$ cat src/rtl/rsa_modexp_core.sv
// Modular exponentiation engine: cal_val = message_val^private_key mod public_key,
// using bit-serial interleaved modular multiplication and right-to-left square-and-multiply.
module rsa_modexp_core #(
   parameter int unsigned WIDTH      = 64,
   parameter bit          CONST_TIME = 1'b0
) (
   input  logic             clk,
   input  logic             rst,
   input  logic             start,
   input  logic [WIDTH-1:0] private_key,
   input  logic [WIDTH-1:0] public_key,
   input  logic [WIDTH-1:0] message_val,
   output logic             busy,
   output logic             cal_done,
   output logic [WIDTH-1:0] cal_val,
   output logic             err
);

   localparam int unsigned CW = $clog2(WIDTH);
   localparam int unsigned KW = $clog2(WIDTH + 1);

   typedef enum logic [2:0] {
      S_IDLE,
      S_LOAD,
      S_MUL,
      S_UPD,
      S_FINISH
   } state_t;

   state_t           state_q, state_d;
   logic [WIDTH-1:0] exp_q, exp_d;
   logic [WIDTH-1:0] n_q, n_d;
   logic [WIDTH-1:0] msg_q, msg_d;
   logic [WIDTH-1:0] base_q, base_d;
   logic [WIDTH-1:0] res_q, res_d;
   logic [WIDTH-1:0] p_q, p_d;
   logic [WIDTH-1:0] s_q, s_d;
   logic [CW-1:0]    cnt_q, cnt_d;
   logic [KW-1:0]    nbits_q, nbits_d;
   logic             fail_q, fail_d;
   logic             busy_q, busy_d;
   logic             done_q, done_d;
   logic [WIDTH-1:0] val_q, val_d;
   logic             err_q, err_d;

   // One interleaved step: r = 2r mod n, then r = r + a mod n when the multiplier bit is set.
   function automatic logic [WIDTH-1:0] mm_step(input logic [WIDTH-1:0] r,
                                                input logic [WIDTH-1:0] a,
                                                input logic [WIDTH-1:0] n,
                                                input logic             b);
      logic [WIDTH:0] t;
      t = {r, 1'b0};
      if (t >= {1'b0, n}) t = t - {1'b0, n};
      if (b) t = t + {1'b0, a};
      if (t >= {1'b0, n}) t = t - {1'b0, n};
      return t[WIDTH-1:0];
   endfunction

   function automatic logic more_bits(input logic [WIDTH-1:0] e, input logic [KW-1:0] k);
      if (CONST_TIME) return (k < KW'(WIDTH));
      return (e != '0);
   endfunction

   logic [WIDTH-1:0] a_p_c;
   logic [WIDTH-1:0] b_src_c;
   logic             b_bit_c;
   logic [WIDTH-1:0] p_step_c;
   logic [WIDTH-1:0] s_step_c;
   logic [WIDTH-1:0] exp_sh_c;
   logic [KW-1:0]    nbits_inc_c;

   always_comb begin
      state_d  = state_q;
      exp_d    = exp_q;
      n_d      = n_q;
      msg_d    = msg_q;
      base_d   = base_q;
      res_d    = res_q;
      p_d      = p_q;
      s_d      = s_q;
      cnt_d    = cnt_q;
      nbits_d  = nbits_q;
      fail_d   = fail_q;
      busy_d   = busy_q;
      done_d   = 1'b0;
      val_d    = val_q;
      err_d    = err_q;

      // LOAD reduces the message as mulmod(1, msg); MUL shares the base bits for P and S.
      a_p_c       = (state_q == S_LOAD) ? WIDTH'(1) : res_q;
      b_src_c     = (state_q == S_LOAD) ? msg_q : base_q;
      b_bit_c     = b_src_c[cnt_q];
      p_step_c    = mm_step(p_q, a_p_c, n_q, b_bit_c);
      s_step_c    = mm_step(s_q, base_q, n_q, b_bit_c);
      exp_sh_c    = exp_q >> 1;
      nbits_inc_c = nbits_q + KW'(1);

      case (state_q)
         S_IDLE: begin
            if (start) begin
               busy_d = 1'b1;
               exp_d  = private_key;
               n_d    = public_key;
               msg_d  = message_val;
               p_d    = '0;
               s_d    = '0;
               res_d  = WIDTH'(1);
               cnt_d  = CW'(WIDTH - 1);
               nbits_d = '0;
               if (public_key < WIDTH'(2)) begin
                  fail_d  = 1'b1;
                  state_d = S_FINISH;
               end else begin
                  fail_d  = 1'b0;
                  err_d   = 1'b0;
                  state_d = S_LOAD;
               end
            end
         end
         S_LOAD: begin
            p_d = p_step_c;
            if (cnt_q == '0) begin
               base_d  = p_step_c;
               p_d     = '0;
               s_d     = '0;
               cnt_d   = CW'(WIDTH - 1);
               state_d = more_bits(exp_q, nbits_q) ? S_MUL : S_FINISH;
            end else begin
               cnt_d = cnt_q - CW'(1);
            end
         end
         S_MUL: begin
            p_d = p_step_c;
            s_d = s_step_c;
            if (cnt_q == '0) state_d = S_UPD;
            else cnt_d = cnt_q - CW'(1);
         end
         S_UPD: begin
            if (exp_q[0]) res_d = p_q;
            base_d  = s_q;
            exp_d   = exp_sh_c;
            nbits_d = nbits_inc_c;
            p_d     = '0;
            s_d     = '0;
            cnt_d   = CW'(WIDTH - 1);
            state_d = more_bits(exp_sh_c, nbits_inc_c) ? S_MUL : S_FINISH;
         end
         S_FINISH: begin
            done_d  = 1'b1;
            busy_d  = 1'b0;
            err_d   = fail_q;
            val_d   = fail_q ? '0 : res_q;
            state_d = S_IDLE;
         end
         default: state_d = S_IDLE;
      endcase
   end

   always_ff @(posedge clk) begin
      if (rst) begin
         state_q <= S_IDLE;
         exp_q   <= '0;
         n_q     <= '0;
         msg_q   <= '0;
         base_q  <= '0;
         res_q   <= '0;
         p_q     <= '0;
         s_q     <= '0;
         cnt_q   <= '0;
         nbits_q <= '0;
         fail_q  <= 1'b0;
         busy_q  <= 1'b0;
         done_q  <= 1'b0;
         val_q   <= '0;
         err_q   <= 1'b0;
      end else begin
         state_q <= state_d;
         exp_q   <= exp_d;
         n_q     <= n_d;
         msg_q   <= msg_d;
         base_q  <= base_d;
         res_q   <= res_d;
         p_q     <= p_d;
         s_q     <= s_d;
         cnt_q   <= cnt_d;
         nbits_q <= nbits_d;
         fail_q  <= fail_d;
         busy_q  <= busy_d;
         done_q  <= done_d;
         val_q   <= val_d;
         err_q   <= err_d;
      end
   end

   assign busy     = busy_q;
   assign cal_done = done_q;
   assign cal_val  = val_q;
   assign err      = err_q;

endmodule

$ cat config.mk
export PLATFORM = ihp-sg13g2
export DESIGN_NAME = rsa_modexp_core
export DESIGN_NICKNAME = d
export VERILOG_FILES = /design/src/rtl/rsa_modexp_core.sv
export SDC_FILE = /design/constraint.sdc
export NUM_CORES = 2
export LEC_CHECK = 0
export BUFFER_PORTS_ARGS = -buffer_cell sg13g2_buf_2
export CAP_MARGIN = 20
export CORE_MARGIN = 20
export CORE_UTILIZATION = 45
export CTS_CLUSTER_DIAMETER = 60
export CTS_CLUSTER_SIZE = 7
export DETAILED_ROUTE_END_ITERATION = 16
export GPL_TIMING_DRIVEN = 0
export SKIP_CTS_REPAIR_TIMING = 1
export SLEW_MARGIN = 20
export SYNTH_ARGS = -nofsm -noshare
export SYNTH_HDL_FRONTEND = slang
export SYNTH_SLANG_ARGS = --single-unit
$ cat constraint.sdc
create_clock -name clk -period 7.6 [get_ports clk]
set_input_delay 0.38 -clock clk [delete_from_list [all_inputs] [get_ports clk]]
set_output_delay 0.38 -clock clk [all_outputs]
set_load 0.1 [all_outputs]
-- Yosys cells after proc, flatten, opt, wreduce, memory -nomap -nowiden
Cells that the tools add are included.
- bits in read-only memories: 0
- output and inout port bits: 67
- memories kept: 0
- input bits: 195
- memory bits (writable): 0
- bits in latches: 0
- word-level logic and storage cells: 96
- register bits after elaboration: 525
- shift-type cells: 0
- reduce and logical (&&, ||, !) cells: 18
- bitwise logic cells: 0
- magnitude comparators: 6
- muxes and demuxes: 41
- div/mod/pow operators: 0
- $mul: 0
- equal/unequal tests: 10
- add/sub/neg operators: 7
- operators by type and width (operator ; count):
    64-bit two-way mux ; 12
    64-bit one-hot mux with 4 select lines ; 2
    64-bit one-hot mux with 2 select lines ; 3
    65-bit by 64-bit >= comparator with 1-bit output ; 4
    65-bit two-way mux ; 4
    65-bit by 64-bit adder with 65-bit output ; 2
    65-bit by 64-bit subtractor with 65-bit output ; 2
    64-bit nonzero test ; 2
    64-bit subtractor ; 2
    64-bit by 2-bit less-than comparator with 1-bit output, second input constant ; 1
    6-bit one-hot mux with 4 select lines ; 1
    3-bit two-way mux ; 6
    6-bit two-way mux ; 3
    3-bit AND reduction ; 5
    3-bit one-hot mux with 4 select lines ; 1
    2-bit != test, second input constant ; 5
    2-bit AND reduction ; 5
    6-bit by 7-bit less-than comparator with 1-bit output, second input constant ; 1
    1-bit binary-select mux with 6-bit select ; 1
    3-bit by 2-bit equality test with 1-bit output, second input constant ; 2
    6-bit zero test ; 1
    1-bit two-way mux ; 6
    2-bit nonzero test ; 3
    6-bit by 1-bit subtractor with 6-bit output, second input constant ; 1
    6 further kinds ; 7

-- Longest topological paths before layout
- word-level depth: 9
- depth in mapped cells: 84
- gate-level depth less buffers: 58

-- Least setup slack after synthesis
OpenSTA, ideal clock, no wires.
- kind: flip-flop to flip-flop
- start: reg p_q[28]
- end: reg base_q[5]
- setup time: 0.119 ns
- path slack: -0.604 ns
- required time: 7.481 ns
- buffers on the path: 19
- clock period less this slack: 8.204 ns
- data arrival time: 8.085 ns
- cell stages (with the launch flop): 78
- cells stage by stage: dfrbpq_1 -> buf_16 -> nor2b_2 -> buf_8 -> a221oi_1 -> nand4_1 -> buf_2 -> a221oi_1 -> nand4_1 -> or3_1 -> a21o_1 -> buf_4 -> o21ai_1 -> xor2_1 -> a21oi_2 -> o21ai_1 -> buf_2 -> and3_2 -> (+42 left out) -> nor3_1 -> o21ai_1 -> a21oi_2 -> a221oi_1 -> a21oi_2 -> o21ai_1 -> nand4_1 -> buf_4 -> a21oi_2 -> a21oi_2 -> o21ai_1 -> buf_8 -> buf_16 -> a21oi_1 -> xnor2_1 -> mux2_1 -> mux2_1 -> nor2_2
- cells in the longest elaborated chain, start to end: 8
- elaborated cells between the ends (all ways): 10
- those cells by class: 3 x add/sub; 2 x order compare; 5 x mux
- RTL lines (what ; line ; source):
    start, declared ; 36 ; logic [WIDTH-1:0] p_q, p_d;
    start signal, assigned ; 183 ; p_q <= p_d;
    65-bit by 64-bit subtractor with 65-bit output or 65-bit by 64-bit >= comparator with 1-bit output (tied branches) ; 53 ; if (t >= {1'b0, n}) t = t - {1'b0, n};
    65-bit two-way mux (*) ; 53 ;
    65-bit by 64-bit adder with 65-bit output ; 54 ; if (b) t = t + {1'b0, a};
    65-bit two-way mux (*) ; 54 ;
    65-bit by 64-bit >= comparator with 1-bit output or 64-bit subtractor (tied branches) ; 55 ; if (t >= {1'b0, n}) t = t - {1'b0, n};
    64-bit two-way mux (*) ; 55 ;
    64-bit two-way mux (*) ; 122 ; if (cnt_q == '0) begin
    64-bit one-hot mux with 2 select lines (*) ; 98 ; case (state_q)
    end signal, assigned ; 181 ; base_q <= base_d;
    end, declared ; 34 ; logic [WIDTH-1:0] base_q, base_d;
Mark *: on every way between the ends. The rest lies on a longest branch, timed or not. The select of a mux whose other input is x is not followed.
A chain may end at the register's enable or synchronous reset.

-- Worst setup path in the final report
- start: reg p_q[45]
- end: reg base_q[7]
Same word-level chain as after synthesis.

==> results.cfg <==
[clocking]
clk_latency_ns = 0.41
tritoncts = done
root_buffer = buf_16
clk_path_buf_depth = 3
clock-sinks = 525
clk_pin_slew_ns = 0.02
htreeDepth = 4
cts_buffers = 127

[setup_path]
path_delay_family = compound AO/OA/AOI/OAI gates
critical-path-max-stage-delay_ns = 0.25
cp-start-kind = register
critPathKind = register to register
cp_num_buf_inv = 33
crit_path_start = p_q[45]
rrSetupSlack_ns = -2.91
crit_path_frequent_cell = o21ai_1
critPathArrivalTime_ns = 10.77
critPathSlowestCell = nor4_2
worstPathRequired_ns = 7.87
r2r-start = p_q[45]
r2r-end = base_q[7]
cp.depth = 89
end_kind = register
r2r_cells = 89
crit_fanout = 8

[sta]
setup_slack_ns = -2.91
post-route-min-period_ns = 10.51
setup_viol = 192
max_freq_mhz = 95.2
period_share = 1.38
drv_slew = 0
fin_tns_setup_ns = -483.81
rsz0062_at_grt = true
worst_slew_pin_slew_ns = 0.982
skew_ns = 0.0691
drv_fanout = 2
hold_viol = 0
relSlewSlack = 0.608

[synth]
synthCells = 8416
synth_top_area_share = 0.247
synth-main-ff-cell = dfrbpq_1
synth_top_cell_by_area = dfrbpq_1
synth-seq-cells = 525
syn_area_um2 = 104000
yosys-top-cells-area = dfrbpq_1 (25%), nand2_1 (9.1%), xnor2_1 (8.6%), o21ai_1 (6.7%), a21oi_1 (6.5%)
netlist_top_cells_count = nand2_1 (1302), o21ai_1 (766), a21oi_1 (740)
syn_area_per_cell_um2 = 12.4
synth_most_common_cell = nand2_1
yosys_warnings = 1
synth_cell_type_count = 47
yosysSeqAreaShare = 0.247

[min_path]
hold_path.class = primary input to register
min_to = msg_q[31]
min_path_cells = 3
hp-start = message_val[31]

[global_route]
antenna_found_initial = 7
grt_pass1_vias = 58966
grt_pass1_wl_um = 472000
overflow = 0
grt_use_total = 0.154
grt_max_degree = 17

[detailed_routing]
drtAntennaViolNets = 0
top_layer = Metal5
drtPass1Iterations = 5
vias = 65487
routed_wl_um = 343000
avgViaCountPerCell = 6.34
wl_metal4_um = 35700
wl_metal2_um = 153000
drt_iter0_drc = 4939
wl_metal3_um = 153000
wire_per_inst_um = 33.2
drc = 0

[floorplan]
rows = 126
dieHeight_um = 521
dieArea_um2 = 271000
nWellTaps = 0
die_w_um = 521
core_um2 = 229000
initial_core_util = 0.454
pin_count = 262

[placed_design]
dp_hpwl_um = 281000
numPortBuffers = 260
globalplace.congestion = 0.546
place_inst = 9640
place_area_um2 = 114000

[power]
power_density_nw_per_um2 = 148
power_mw = 19.1
leakage_nw = 7050
ir_worst_vdd_uv = 9930

[final_layout]
finalInstanceArea_um2 = 129000
layout.cells.non_filler = 10332
nets = 10447
drive_gt1_frac = 0.156
area_delta_synth_final_pct = 24.4
utilization = 0.565

[run]
drv_cap = 0

[outcome]
violations = max-fanout violations, negative setup slack
status = complete, but fails checks
## logic make-up after synthesis
kind of cell | Yosys count | synth area share
and+or+nand+nor | 3410 | 0.278
AOI/OAI and AO/OA | 2113 | 0.206
buffers and inverters | 1513 | 0.142
xor gates and xnor gates | 785 | 0.110
DFF | 525 | 0.247
muxes | 69 | 0.0176
other | 1 | 0.0000698
## power by group
part | internal, mW | total, mW | switching [mW]
clock | 2.95 | 4.21 | 1.26
combinational | 4.83 | 10.8 | 6.01
sequential | 4.01 | 4.07 | 0.0572
## worst reg2reg max path: cells and delay by family (launching register included)
kind | cells | stage delay (ns)
simple gates | 13 | 1.67
compound gates | 39 | 4.45
buf+inv | 33 | 3.58
xor+xnor | 4 | 0.54
flops | 1 | 0.19
## metrics by stage
step,hold slack [ns],setup slack [ns]
floorplan,0.277,-0.403
global placement,0.278,-3.45
finish,0.176,-2.91
CTS,0.0299,-6.69
detailed placement,0.281,-6.70
global route,0.00226,-3.46
## layer usage
layer	vias to the layer above	GRT usage
Metal1	31681	-
Metal5	-	0.00254
Metal4	134	0.0264
Metal3	3445	0.254
Metal2	30227	0.346
## area by class of cell
type                       instances  area [um2]
multi-input combinational       6377       64700
antenna                            1        5.44
buffer                          1123       13000
sequential                       525       25700
timing repair buffer            1205       12800
clock buffer                     165        6970
clock inverter                    43         327
fill                           13099       99500
tie                              525        3810
inverter                         368        2080
## flip-flops by register name (all words and copies together), names as in the netlist
| name | flops |
|---|---|
| base_q | 64 |
| busy | 1 |
| cal_done | 1 |
| cal_val | 64 |
| cnt_q | 6 |
| err | 1 |
| exp_q | 64 |
| fail_q | 1 |
| msg_q | 64 |
| n_q | 64 |
| p_q | 64 |
| res_q | 64 |
| s_q | 64 |
| state_q | 3 |
## placed cells by master, fill, tap and decap left out, types with 42 or more instances in the layout
cell type	instances
nand2_1	1234
buf_1	1201
o21ai_1	766
a21oi_1	679
xnor2_1	614
buf_2	611
nor2_1	588
tiehi	525
dfrbpq_1	522
inv_1	360
nand2b_1	250
nand3_1	232
a22oi_1	225
buf_16	213
buf_8	202
nor2b_1	178
xor2_1	171
buf_4	168
nor3_1	161
a21oi_2	155
a221oi_1	143
a21o_1	141
and2_1	130
nor4_1	108
dlygate4sd3_1	87
nand4_1	83
nand2_2	82
or2_1	67
or3_1	46
nand3b_1	44
and3_1	42
## worst max path at each step
stage	to
after detailed placement	base_q[32]
after global routing	base_q[24]
final	base_q[7]
after global placement	base_q[32]
after CTS	base_q[32]
after floorplan	base_q[30]
No activity file was read; power rests on OpenSTA's default activity.
